### src/rtl/e_lock_init.sv
// e_lock_init: 4x3 keypad door lock with arm/disarm state machine and intrusion alarm.
// Keypad and door inputs pass through one register stage before any decoding.
module e_lock_init #(
  parameter logic [15:0] CODE      = 16'h1155,
  parameter int unsigned MAX_FAILS = 2
) (
  input  logic       clk,
  input  logic       rst,
  input  logic       door,
  input  logic [3:0] row,
  input  logic [2:0] col,
  output logic [4:0] lights,
  output logic       key_signal
);

  localparam int unsigned FAIL_W = (MAX_FAILS < 2) ? 1 : $clog2(MAX_FAILS + 1);

  typedef enum logic [1:0] {
    ST_DISARMED = 2'd0,
    ST_ARMED    = 2'd1,
    ST_ALARM    = 2'd2
  } state_t;

  // input stage; door is stored as "open" so the reset value means closed
  logic              r_door_open_s1;
  logic [3:0]        r_row_s1;
  logic [2:0]        r_col_s1;

  state_t            r_state;
  logic [15:0]       r_buf;
  logic [1:0]        r_cnt;
  logic [FAIL_W-1:0] r_fails;
  logic              r_opened;
  logic              r_latch;
  logic              r_key_signal;
  logic [4:0]        r_lights;

  state_t            w_state_next;
  logic [15:0]       w_buf_next;
  logic [1:0]        w_cnt_next;
  logic [FAIL_W-1:0] w_fails_next;
  logic [FAIL_W-1:0] w_fails_inc;
  logic              w_opened_next;
  logic [4:0]        w_lights_next;

  logic              w_row_onehot;
  logic              w_col_onehot;
  logic              w_key_valid;
  logic              w_key_idle;
  logic              w_press;
  logic [1:0]        w_row_idx;
  logic [1:0]        w_col_idx;
  logic              w_is_star;
  logic              w_is_hash;
  logic              w_is_digit;
  logic [3:0]        w_digit;
  logic [15:0]       w_entry;
  logic              w_code_ok;

  always_ff @(posedge clk) begin
    if (rst) begin
      r_door_open_s1 <= 1'b0;
      r_row_s1       <= '0;
      r_col_s1       <= '0;
    end else begin
      r_door_open_s1 <= ~door;
      r_row_s1       <= row;
      r_col_s1       <= col;
    end
  end

  assign w_row_onehot = (r_row_s1 != 4'd0) && ((r_row_s1 & (r_row_s1 - 4'd1)) == 4'd0);
  assign w_col_onehot = (r_col_s1 != 3'd0) && ((r_col_s1 & (r_col_s1 - 3'd1)) == 3'd0);
  assign w_key_valid  = w_row_onehot && w_col_onehot;
  assign w_key_idle   = (r_row_s1 == 4'd0) && (r_col_s1 == 3'd0);
  assign w_press      = w_key_valid && !r_latch;

  // row 0 = top (1/2/3), column 0 = left; only meaningful when w_key_valid
  always_comb begin
    w_row_idx = 2'd3;
    w_col_idx = 2'd2;
    case (r_row_s1)
      4'b1000: w_row_idx = 2'd0;
      4'b0100: w_row_idx = 2'd1;
      4'b0010: w_row_idx = 2'd2;
      default: w_row_idx = 2'd3;
    endcase
    case (r_col_s1)
      3'b100:  w_col_idx = 2'd0;
      3'b010:  w_col_idx = 2'd1;
      default: w_col_idx = 2'd2;
    endcase
  end

  assign w_is_star  = (w_row_idx == 2'd3) && (w_col_idx == 2'd0);
  assign w_is_hash  = (w_row_idx == 2'd3) && (w_col_idx == 2'd2);
  assign w_is_digit = !w_is_star && !w_is_hash;
  assign w_digit    = (w_row_idx == 2'd3) ? 4'd0
                    : (4'(w_row_idx) * 4'd3) + 4'(w_col_idx) + 4'd1;
  assign w_entry     = {r_buf[11:0], w_digit};
  assign w_code_ok   = (w_entry == CODE);
  assign w_fails_inc = r_fails + FAIL_W'(1);

  always_comb begin
    w_state_next  = r_state;
    w_buf_next    = r_buf;
    w_cnt_next    = r_cnt;
    w_fails_next  = r_fails;
    w_opened_next = r_opened;
    unique case (r_state)
      ST_DISARMED: begin
        w_buf_next = '0;
        w_cnt_next = '0;
        if (r_door_open_s1) begin
          w_opened_next = 1'b1;
        end else if (r_opened || (w_press && w_is_hash)) begin
          w_state_next  = ST_ARMED;
          w_fails_next  = '0;
          w_opened_next = 1'b0;
        end
      end
      ST_ARMED, ST_ALARM: begin
        // an open door while armed outranks a key decoded in the same cycle
        if ((r_state == ST_ARMED) && r_door_open_s1) begin
          w_state_next = ST_ALARM;
          w_buf_next   = '0;
          w_cnt_next   = '0;
        end else if (w_press && w_is_star) begin
          w_buf_next = '0;
          w_cnt_next = '0;
        end else if (w_press && w_is_digit) begin
          if (r_cnt == 2'd3) begin
            w_buf_next = '0;
            w_cnt_next = '0;
            if (w_code_ok) begin
              w_state_next  = ST_DISARMED;
              w_fails_next  = '0;
              w_opened_next = 1'b0;
            end else if (r_state == ST_ARMED) begin
              w_fails_next = w_fails_inc;
              if (w_fails_inc >= FAIL_W'(MAX_FAILS)) begin
                w_state_next = ST_ALARM;
              end
            end
          end else begin
            w_buf_next = w_entry;
            w_cnt_next = r_cnt + 2'd1;
          end
        end
      end
      default: begin
        w_state_next = ST_DISARMED;
      end
    endcase
  end

  assign w_lights_next = {(w_state_next == ST_ARMED) && (w_fails_next != '0),
                          r_door_open_s1,
                          w_state_next == ST_ALARM,
                          w_state_next == ST_ARMED,
                          w_state_next == ST_DISARMED};

  always_ff @(posedge clk) begin
    if (rst) begin
      r_state      <= ST_DISARMED;
      r_buf        <= '0;
      r_cnt        <= '0;
      r_fails      <= '0;
      r_opened     <= 1'b0;
      r_latch      <= 1'b0;
      r_key_signal <= 1'b0;
      r_lights     <= 5'b00001;
    end else begin
      r_state      <= w_state_next;
      r_buf        <= w_buf_next;
      r_cnt        <= w_cnt_next;
      r_fails      <= w_fails_next;
      r_opened     <= w_opened_next;
      r_key_signal <= w_press;
      r_lights     <= w_lights_next;
      // only a fully idle keypad re-enables decoding; invalid chords keep the latch
      if (w_press) begin
        r_latch <= 1'b1;
      end else if (w_key_idle) begin
        r_latch <= 1'b0;
      end
    end
  end

  assign lights     = r_lights;
  assign key_signal = r_key_signal;

endmodule

### config.mk
export PLATFORM = ihp-sg13g2
export DESIGN_NAME = e_lock_init
export DESIGN_NICKNAME = d
export VERILOG_FILES = /design/src/rtl/e_lock_init.sv
export SDC_FILE = /design/constraint.sdc
export NUM_CORES = 1
export LEC_CHECK = 0
export BUFFER_PORTS_ARGS = -buffer_cell sg13g2_buf_2
export CAP_MARGIN = 15
export CORE_ASPECT_RATIO = 0.7
export CORE_UTILIZATION = 44
export DETAILED_ROUTE_END_ITERATION = 7
export PLACE_DENSITY = 0.73
export SYNTH_ARGS = -nofsm -noshare
export SYNTH_HDL_FRONTEND = slang
export SYNTH_SLANG_ARGS = --single-unit
### constraint.sdc
create_clock -name clk -period 2.24 [get_ports clk]
set_clock_uncertainty 0.1 [all_clocks]
set_input_delay 0.448 -clock clk [delete_from_list [all_inputs] [get_ports clk]]
set_output_delay 0.448 -clock clk [all_outputs]
set_load 0.01 [all_outputs]
==> out/qor_table.md, run 1 <==
| Metric | Reported |
| --- | --- |
| Reg2Reg Launch Point | r_row_s1[3] |
| TritonCTS clock tree | done |
| Via-to-Cell Ratio | 5.71 |
| Data required time of the worst path | 2.23 ns |
| Fraction of the cycle the final worst path needs | 0.882 |
| Wire length reported by the detailed router | 5600 um |
| Number of antenna violations at the first check in global routing | 0 |
| Initial Utilization | 0.468 |
| Metal3 layer wire length in the routed design | 2710 um |
| Slew Limit Fails | 0 |
| Pre-Repair DR Iteration Count | 4 |
| Total half-perimeter wirelength after legalization and detailed placement | 4430 um |
| Last weighted congestion value of the routability-driven placer | 0.476 |
| Endpoint of the worst setup timing path | r_buf[7] |
| Die ar. | 0.0148 sq mm |
| Quantity of I/O buffers inserted on ports | 15 |
| Clock edge transition at the registers on the reported setup and hold paths | 0.04 ns |
| Growth of design area from synthesis to finish | 14.9% |
| Overall track demand over capacity in global routing | 0.0597 |
| Wire length of the first global-routing pass | 9730 um |
| Cell area after synthesis | 0.00327 sq mm |
| Wirelength per Cell | 20.7 um |
| # Taps | 0 |
| Iteration-0 DRC Markers | 81 |
| Worst min-delay path category | reg -> reg |
| Inserted Diodes | 0 |
| Number of clock buffers inserted by TritonCTS | 9 |
| Detailed-route via count | 1548 |
| Count of maximum capacitance violations | 0 |
| Hold Path Stages | 2 |
| Final setup violation count | 0 |
| Number of synthesized register bits | 32 |
| Cell area after placement | 0.00363 sq mm |
| Critical R2R Capture | r_buf[7] |
| Number of sinks driven by the clock tree | 32 |
| Peak supply drop | 0.00237 V |
| Fraction of layout cells with a size suffix above 1 | 0.0959 |
| Grt ovf | 0 |
| Worst-case register-to-register setup slack | 0.27 ns |
| Post-CTS resize count | 0 |
| Number of placement rows | 18 |
| Number of remaining DRC errors | 0 |
| Number of routed nets with antenna violations | 0 |
| Nets | 283 |
| Path type of the worst setup path | reg -> reg |
| Hold buffers post-CTS | 0 |
| Least-Margin Pin Slew | 0.341 ns |
| Top Ports | 16 |
| Leakage power figure | 214 nW |
| Number of instances in the synthesized netlist | 211 |
| Pins over their fanout limit | 0 |
| Kind of start point of the critical path | flip-flop |
| Worst Path Max Fanout | 8 |
| Routed length on Metal2 | 2710 um |
| CTS root buffer | sg13g2_buf_4 |
| Overall die height | 107 um |
| Pin count of the biggest net entering global routing | 9 |
| CORE AREA | 0.00699 sq mm |
| Mean cell area of the mapped netlist | 15.5 sq um |
| Final critical-path required period | 1.97 ns |
| Maximum clock path buffer count | 2 |
| Fin area | 0.00376 sq mm |
| Number of H-tree branching levels | 3 |
| Final hold vios | 0 |
| Number of unique standard cell types used by synthesis | 28 |
| RSZ-0062 raised after global routing | false |
| Die width | 138 um |
| Setup repair bufs after CTS | 0 |
| Signal arrival time at the worst endpoint | 1.97 ns |
| Power density relative to cell area | 343 mW/mm^2 |
| Most used DFF post-synth | sg13g2_dfrbpq_1 |
| Warning count from the yosys run | 1 |
| Metal4 wirelength from detailed routing | 183 um |
| Max-slew headroom | 0.864 |
| FF-to-FF path depth | 9 |
| Critical Path Source | r_row_s1[3] |
| Outcome | completed |
| Category of the worst setup path capture point | flip-flop |
| Total negative slack | 0 ns |
| Sequential-to-total area share from yosys stat | 0.480 |
| Number of global-route vias before repair | 1643 |
| Latest clock arrival within the worst-skew pair | 0.22 ns |
| Highest attainable clock frequency | 506 MHz |
critical path, cell delays in order, from the launching register on:
cell and delay [ns]:
sg13g2_dfrbpq_1 0.25, sg13g2_or2_1 0.19, sg13g2_a21o_1 0.14, sg13g2_a221oi_1 0.18, sg13g2_buf_1 0.17, sg13g2_nand2_1 0.11, sg13g2_a221oi_1 0.33, sg13g2_buf_1 0.23
sg13g2_nand3_1 0.11, sg13g2_o21ai_1 0.05
final cells by class:
| type | count | area (sq um) |
|---|---|---|
| Multi-Input combinational cell | 165 | 1570 |
| Tie cell | 32 | 232 |
| Timing Repair Buffer | 26 | 216 |
| Fill cell | 409 | 3230 |
| Sequential cell | 32 | 1570 |
| Inverter | 7 | 38.1 |
| Clock buffer | 9 | 131 |
power by group:
group / internal [mW] / switching [mW]
clock network: 0.146 / 0.127
logic: 0.0707 / 0.120
registers: 0.809 / 0.0138
stage by stage:
| stage | util | power (mW) | hold WS, ns | instances | worst slack, ns |
|---|---|---|---|---|---|
| CTS | 0.537 | 1.30 | 0.206 | 271 | 0.279 |
| global route | 0.537 | 1.35 | 0.214 | 271 | 0.0714 |
| global placement | 0.519 | 1.02 | 0.187 | 262 | 0.346 |
| finish | 0.537 | 1.29 | 0.202 | 271 | 0.265 |
| detailed placement | 0.519 | 1.02 | 0.194 | 262 | 0.294 |
| floorplan | - | 0.992 | 0.166 | 242 | 0.521 |
flip-flops by register name, summed over array words and instances (netlist names), 2 cells and up:
name,cells
lights,4
r_buf,12
r_cnt,2
r_col_s1,3
r_fails,2
r_row_s1,4
logic make-up (layout without fill, tap and decap cells):
logic type,after synthesis,after routing,share of synthesized area
compound gates,42,42,0.132
xor+xnor,5,5,0.0222
buf+inv,13,42,0.0372
flops,32,32,0.480
mux,3,3,0.0167
other cells,1,32,0.00222
simple gates,115,115,0.310
Yosys cell counts (all sizes together), types with 2 or more instances:
master  number  area share
a221oi       6       0.027
nor3         9       0.025
inv          7       0.012
a21oi        9       0.025
nand4        3       0.010
nand3       12       0.033
a21o         2      0.0078
nand2b      20       0.056
xor2         3       0.013
a22oi        5       0.017
and2         7       0.019
xnor2        2      0.0089
nand2       13       0.029
nor2        22       0.050
o21ai       20       0.056
mux2         3       0.017
dfrbpq      32        0.48
or2          3      0.0083
nor4         7       0.023
buf          6       0.026
nor2b       17       0.048
layer usage:
layer | up-vias | global-route usage | part of all wire
Metal1 | 850 | - | -
Metal2 | 651 | 0.142 | 0.48
Metal3 | 47 | 0.102 | 0.48
Metal4 | 0 | 0.000672 | 0.033
Metal5 | - | 0 | 0
layout by cell type, fill, tap and decap left out, drive strengths merged:
| cell | count |
|---|---|
| and4 | 1 |
| inv | 7 |
| buf | 35 |
| nor3 | 9 |
| a21o | 2 |
| nand2b | 20 |
| or3 | 1 |
| nand3 | 12 |
| nor4 | 7 |
| nor2b | 17 |
| dfrbpq | 32 |
| or2 | 3 |
| nand2 | 13 |
| nand4 | 3 |
| xnor2 | 2 |
| a221oi | 6 |
| mux2 | 3 |
| a21oi | 9 |
| a22oi | 5 |
| xor2 | 3 |
| tiehi | 32 |
| and2 | 7 |
| nor2 | 22 |
| o21ai | 20 |
how the worst min path moves through the flow:
stage                    from             end
finish               r_buf[4]        r_buf[8]
global route             door  r_door_open_s1
CTS                  r_buf[8]        r_buf[8]
detailed placement   r_buf[5]        r_buf[9]
global placement    r_buf[11]       r_buf[11]
floorplan            r_buf[4]        r_buf[8]
Power figures use the tool's default switching activity.
==> inputs of run 2 (changes only) <==
--- a/config.mk
+++ b/config.mk
@@ -10,7 +10,7 @@
 export CORE_ASPECT_RATIO = 0.7
 export CORE_UTILIZATION = 44
 export DETAILED_ROUTE_END_ITERATION = 7
-export PLACE_DENSITY = 0.73
+export PLACE_DENSITY = 0.76
 export SYNTH_ARGS = -nofsm -noshare
 export SYNTH_HDL_FRONTEND = slang
 export SYNTH_SLANG_ARGS = --single-unit
==> constraint.sdc (replaced) <==
create_clock -name clk -period 1.6 [get_ports clk]
set_clock_uncertainty 0.1 [all_clocks]
set_input_delay 0.32 -clock clk [delete_from_list [all_inputs] [get_ports clk]]
set_output_delay 0.32 -clock clk [all_outputs]
set_load 0.01 [all_outputs]
==> run 2 against run 1 <==
- the flow now finishes with violations (setup timing)
- sequential power rose by 40%
- first-iteration DRC count up 100%
- largest power group unchanged
- clock power is 58% higher
- via count up 11%
- register-to-register slack lost 0.31 ns
- combinational power up 95%
- die area did not move
- critical path depth is 2 higher
- total power rose by 52%
- cell count grew 15%
- sequential cell count did not move
- maximum frequency grew 20%
==> out/qor_table.md, run 2 (synthesis gave the netlist of run 1 again) <==
| Metric | Reported | vs previous |
| --- | --- | --- |
| Outcome | complete, but fails checks |  |
| Violations in the final reports | setup timing |  |
| Max-slew headroom | 0.902 | +0.0384 |
| Largest register FFs | 12 | unchanged |
| CORE AREA | 0.00699 sq mm | unchanged |
| Iteration-0 DRC Markers | 163 | +100% |
| Pins over their fanout limit | 0 | unchanged |
| Pre-Repair DR Iteration Count | 4 | unchanged |
| Power density relative to cell area | 467 mW/mm^2 | +36% |
| Number of global-route vias before repair | 1713 | +4.3% |
| Number of antenna violations at the first check in global routing | 0 | unchanged |
| Fraction of layout cells with a size suffix above 1 | 0.160 | +0.0638 |
| Top Ports | 16 | unchanged |
| # Taps | 0 | unchanged |
| Path type of the worst setup path | reg -> reg |  |
| Detailed-route via count | 1725 | +11% |
| Kind of start point of the critical path | flip-flop |  |
| Final setup violation count | 4 | +4 |
| Multi-input gate area | 0.00163 sq mm | +4.0% |
| Maximum cell stage delay along the critical path | 0.21 ns | -0.12 ns |
| Critical path, cell by cell | or2_1 > a21o_1 > a221oi_1 > buf_2 > nand2_2 > a221oi_1 > buf_2 > buf_8 > buf_1 > nand2_2 > o21ai_1 |  |
| Buffers and inverters on the worst path | 4 | +2 |
| Initial Utilization | 0.468 | unchanged |
| Wire length of the first global-routing pass | 9430 um | -3.0% |
| Grt ovf | 0 | unchanged |
| Die ar. | 0.0148 sq mm | unchanged |
| Most common cell after layout, fill and taps aside | sg13g2_buf_1 |  |
| Category of the worst setup path capture point | flip-flop |  |
| Total half-perimeter wirelength after legalization and detailed placement | 4370 um | -1.4% |
| Count of maximum capacitance violations | 0 | unchanged |
| Overall die height | 107 um | unchanged |
| Slew Limit Fails | 0 | unchanged |
| Nets | 319 | +13% |
| Wire length reported by the detailed router | 5970 um | +6.5% |
| Inserted Diodes | 0 | unchanged |
| Hold buffers post-CTS | 0 | unchanged |
| Data required time of the worst path | 1.59 ns | -0.64 ns |
| Peak supply drop | 0.00368 V | +56% |
| Number of H-tree branching levels | 3 | unchanged |
| Power after layout | 1.96 mW | +52% |
| Overall track demand over capacity in global routing | 0.0580 | -0.00174 |
| Most frequent cells in the layout | sg13g2_buf_1 (46), sg13g2_tiehi (32), sg13g2_dfrbpq_1 (26) |  |
| Growth of design area from synthesis to finish | 28.4% |  |
| Quantity of I/O buffers inserted on ports | 15 | unchanged |
| Most flop-heavy register | r_buf |  |
| Cell with the largest stage delay on the worst path | sg13g2_a221oi_1 |  |
| Number of sinks driven by the clock tree | 32 | unchanged |
| Fill cell count | 395 | -3.4% |
| Top sig layer | Metal5 |  |
| Fraction of the cycle the final worst path needs | 1.03 | +0.147 |
| Family with the most delay on the worst path | compound AO/OA/AOI/OAI gates |  |
| Pin count of the biggest net entering global routing | 9 | unchanged |
| Latest clock arrival within the worst-skew pair | 0.22 ns | about the same |
| Wirelength per Cell | 19.1 um | -7.8% |
| Final critical-path required period | 1.65 ns | -0.328 ns |
| TritonCTS clock tree | done |  |
| Last weighted congestion value of the routability-driven placer | 0.486 | +2.0% |
| Via-to-Cell Ratio | 5.51 | -3.5% |
| Routed length on Metal2 | 2950 um | +8.9% |
| RSZ-0062 raised after global routing | true |  |
| Die width | 138 um | unchanged |
| Number of clock buffers inserted by TritonCTS | 9 | unchanged |
| Worst Path Max Fanout | 6 | -2 |
| Number of remaining DRC errors | 0 | unchanged |
| Signal arrival time at the worst endpoint | 1.64 ns | -0.33 ns |
| Post-layout instance count excluding filler cells | 313 | +15% |
| Total negative slack | -0.100 ns | -0.100 ns |
| Highest attainable clock frequency | 607 MHz | +20% |
| Fin worst setup slack | -0.0465 ns | -0.312 ns |
| Final hold vios | 0 | unchanged |
| Clock edge transition at the registers on the reported setup and hold paths | 0.04 ns | about the same |
| Least-Margin Pin Slew | 0.245 ns | -0.0962 ns |
| Placed insts | 285 | +8.8% |
| Number of placement rows | 18 | unchanged |
| Metal3 layer wire length in the routed design | 2760 um | +2.0% |
| Leakage power figure | 191 nW | -11% |
| Worst min-delay path category | in -> reg |  |
| Metal4 wirelength from detailed routing | 224 um | +22% |
| Maximum clock path buffer count | 2 | unchanged |
| Number of routed nets with antenna violations | 0 | unchanged |
| Sequential standard cell area | 0.00158 sq mm | +0.69% |
| CTS root buffer | sg13g2_buf_4 |  |
run 2: path summary, 6_finish.rpt:
check | cells past startpoint | startpoint | to | slack [ns]
max | 11 | r_row_s1[3] | r_buf[3] | -0.05
min | 2 | door | r_door_open_s1 | 0.11
max reg2reg | 11 | r_row_s1[3] | r_buf[3] | -0.05
min reg2reg | 2 | r_buf[11] | r_buf[11] | 0.20
run 2: area by class of cell:
| cell class | count | share of cell area |
|---|---|---|
| clock buffers | 15 | 0.0415 |
| multi-input cells | 165 | 0.390 |
| repair buffers | 62 | 0.128 |
| inverters | 7 | 0.00908 |
| flip-flops and latches | 32 | 0.376 |
| tie cells | 32 | 0.0553 |
run 2: power by group:
part | internal (mW) | switching [mW] | total (mW)
logic | 0.175 | 0.198 | 0.373
registers | 1.13 | 0.0186 | 1.15
clock network | 0.247 | 0.186 | 0.433
total | 1.56 | 0.403 | 1.96
run 2: routing by layer:
metal   GRT usage  vias up
Metal1          -      936
Metal2      0.142      737
Metal3     0.0966       50
Metal4          0        2
Metal5          0        -
run 2: stage by stage:
stage	hold slack [ns]	setup WS, ns	utilization	area, sq um
after detailed placement	0.183	-0.0376	0.549	3840
after CTS	0.0939	0.00479	0.580	4060
after floorplan	0.171	-0.0644	-	3500
final	0.108	-0.0465	0.600	4200
after global placement	0.187	-0.00218	0.549	3840
after global routing	0.0809	-0.188	0.600	4200
run 2: worst register-to-register path: cells and delay by family, from the launching register on:
family                 cells  stage delay (ns)
and+or+nand+nor            3             0.23
AOI/OAI and AO/OA          4             0.51
DFF                        1             0.19
buffers and inverters      4             0.49
run 2: repair_timing:
action	in CTS	in global routing
setup buffers	2	12
pin swaps	3	12
gates resized for setup	5	11
setup endpoints to repair	9	18
==> inputs of run 3 (changes only) <==
--- a/config.mk
+++ b/config.mk
@@ -11,6 +11,7 @@
 export CORE_UTILIZATION = 44
 export DETAILED_ROUTE_END_ITERATION = 7
 export PLACE_DENSITY = 0.76
+export SKIP_CTS_REPAIR_TIMING = 1
 export SYNTH_ARGS = -nofsm -noshare
 export SYNTH_HDL_FRONTEND = slang
 export SYNTH_SLANG_ARGS = --single-unit
==> run 3 against run 2 <==
- the flow still finishes with violations (setup timing)
- non-clock buffer count down 4
- clock power about the same
- critical path depth unchanged
- sequential cell count is the same
==> out/qor_table.md, run 3 (synthesis gave the netlist of run 1 again) <==
| Metric | Reported | vs previous |
| --- | --- | --- |
| Max-slew headroom | 0.902 | about the same |
| Number of H-tree branching levels | 3 | unchanged |
| Critical R2R Capture | r_buf[3] |  |
| Least-Margin Pin Slew | 0.245 ns | -0.000227 ns |
| Category of the worst setup path capture point | flip-flop |  |
| Cell with the largest stage delay on the worst path | sg13g2_a221oi_1 |  |
| Path type of the worst setup path | reg -> reg |  |
| Clock edge transition at the registers on the reported setup and hold paths | 0.04 ns | about the same |
| Count of maximum capacitance violations | 0 | unchanged |
| Fraction of the cycle the final worst path needs | 1.02 | -0.00669 |
| Worst min-delay path category | in -> reg |  |
| Wirelength per Cell | 19.0 um | -0.30% |
| FF-to-FF path depth | 11 | unchanged |
| Final setup violation count | 4 | unchanged |
| Buffers and inverters on the worst path | 4 | unchanged |
| Number of placement rows | 18 | unchanged |
| Number of routed nets with antenna violations | 0 | unchanged |
| Largest register FFs | 12 | unchanged |
| Inserted Diodes | 0 | unchanged |
| Pins over their fanout limit | 0 | unchanged |
| Data required time of the worst path | 1.60 ns | about the same |
| Leakage power figure | 195 nW | +1.9% |
| CTS root buffer | sg13g2_buf_4 |  |
| Number of clock buffers inserted by TritonCTS | 9 | unchanged |
| Post-route core utilization | 0.597 | -0.00389 |
| Number of antenna violations at the first check in global routing | 0 | unchanged |
| Number of global-route vias before repair | 1711 | -0.12% |
| Reg2Reg Launch Point | r_row_s1[2] |  |
| Iteration-0 DRC Markers | 183 | +12% |
| Detailed-route via count | 1692 | -1.9% |
| Highest attainable clock frequency | 611 MHz | +0.65% |
| Number of remaining DRC errors | 0 | unchanged |
| Overall die height | 107 um | unchanged |
| Hold Path Stages | 2 | unchanged |
| CORE AREA | 0.00699 sq mm | unchanged |
| RSZ-0062 raised after global routing | true |  |
| Peak supply drop | 0.00369 V | +0.21% |
| Growth of design area from synthesis to finish | 27.6% |  |
| Wire length of the first global-routing pass | 9420 um | about the same |
| Die width | 138 um | unchanged |
| Signal arrival time at the worst endpoint | 1.63 ns | about the same |
| Maximum cell stage delay along the critical path | 0.22 ns | about the same |
| Pre-Repair DR Iteration Count | 4 | unchanged |
| Crit. path cell count | 11 | unchanged |
| Violations in the final reports | setup timing |  |
| Outcome | complete, but fails checks |  |
| Initial Utilization | 0.468 | unchanged |
| TritonCTS clock tree | done |  |
| Fraction of layout cells with a size suffix above 1 | 0.165 | +0.00530 |
| Fin worst setup slack | -0.0358 ns | +0.0107 ns |
| Latest clock arrival within the worst-skew pair | 0.22 ns | about the same |
| Last weighted congestion value of the routability-driven placer | 0.486 | unchanged |
| Worst-case register-to-register setup slack | -0.04 ns | about the same |
| Most common cell after layout, fill and taps aside | sg13g2_buf_1 |  |
| Kind of start point of the critical path | flip-flop |  |
| Family with the most delay on the worst path | compound AO/OA/AOI/OAI gates |  |
| Pin count of the biggest net entering global routing | 9 | unchanged |
| Most frequent cells in the layout | sg13g2_buf_1 (41), sg13g2_tiehi (32), sg13g2_dfrbpq_1 (26), sg13g2_o21ai_1 (20), sg13g2_nand2b_1 (20) |  |
| Via-to-Cell Ratio | 5.48 | -0.64% |
| Worst Path Max Fanout | 6 | unchanged |
| Maximum clock path buffer count | 2 | unchanged |
| Grt ovf | 0 | unchanged |
| Quantity of I/O buffers inserted on ports | 15 | unchanged |
| Worst slack at placement | -0.0376 ns | unchanged |
| Worst hold endpoint | r_door_open_s1 |  |
| Power after layout | 1.94 mW | -1.0% |
| Worst hold margin | 0.107 ns | -0.00133 ns |
| Power density relative to cell area | 465 mW/mm^2 | -0.39% |
| Final critical-path required period | 1.64 ns | -0.0107 ns |
| Top Ports | 16 | unchanged |
| Critical path, cell by cell | or2_1 > a21o_1 > a221oi_1 > buf_2 > nand2_2 > a221oi_1 > buf_2 > buf_8 > buf_1 > nand2_2 > o21ai_1 |  |
| # Taps | 0 | unchanged |
| Slew Limit Fails | 0 | unchanged |
| Number of sinks driven by the clock tree | 32 | unchanged |
| Nets | 315 | -1.3% |
| Fill cell count | 385 | -2.5% |
| Total half-perimeter wirelength after legalization and detailed placement | 4370 um | unchanged |
| Wire length reported by the detailed router | 5870 um | -1.6% |
| Most flop-heavy register | r_buf |  |
| Startpoint of the lowest-slack hold path | door |  |
| Overall track demand over capacity in global routing | 0.0579 | -0.000139 |
| Die ar. | 0.0148 sq mm | unchanged |
| Final hold vios | 0 | unchanged |
[run 3: changes by cell type in the layout (fill, tap and decap cells not counted)]
cell,change
sg13g2_nor2_2,+1
sg13g2_buf_2,+1
sg13g2_nor2b_2,-1
sg13g2_buf_1,-5
sg13g2_nor2b_1,+1
sg13g2_nor2_1,-1
[run 3: how the worst max path moves through the flow]
stage                start   endpoint  slack, ns
6_report       r_row_s1[2]   r_buf[3]      -0.04
5_1_grt        r_row_s1[1]   r_buf[3]      -0.17
4_1_cts        r_col_s1[0]   r_buf[7]      -0.04
3_5_place_dp   r_row_s1[1]   r_buf[7]      -0.04
3_3_place_gp   r_row_s1[0]  lights[4]     -0.002
2_1_floorplan  r_row_s1[3]   r_buf[6]      -0.06
[run 3: through the flow]
step / instances / setup TNS [ns] / area [sq um]
after floorplan: 242 / -0.547 / 3500
after detailed placement: 285 / -0.0927 / 3840
after global routing: 309 / -2.00 / 4170
after global placement: 285 / -0.00218 / 3840
after CTS: 300 / -0.182 / 4010
final: 309 / -0.0871 / 4170
[run 3: area by class of cell]
class	instances	area, sq um	share of cell area
multi-input combinational	165	1630	0.392
sequential	32	1580	0.379
clock buffer	15	174	0.0418
timing repair buffer	58	512	0.123
tie	32	232	0.0557
inverter	7	38.1	0.00914
[run 3: per-layer routing]
layer | wire length, um | global-route usage | vias to the layer above | share of wire
Metal1 | - | - | 926 | -
Metal2 | 2910 | 0.142 | 719 | 0.50
Metal3 | 2770 | 0.0966 | 47 | 0.47
Metal4 | 191 | 0 | 0 | 0.033
Metal5 | 0 | 0 | - | 0
[run 3: power by group]
part / switching [mW] / total, mW / internal (mW)
Sequential: 0.0184 / 1.15 / 1.13
Combinational: 0.194 / 0.353 / 0.159
Clock: 0.186 / 0.433 / 0.247
[run 3: worst reg2reg max path, delay by kind of cell (launching register included)]
kind,cells,stage delay (ns)
AOI/OAI and AO/OA,4,0.51
buffers and inverters,4,0.48
and+or+nand+nor,3,0.22
DFF,1,0.19
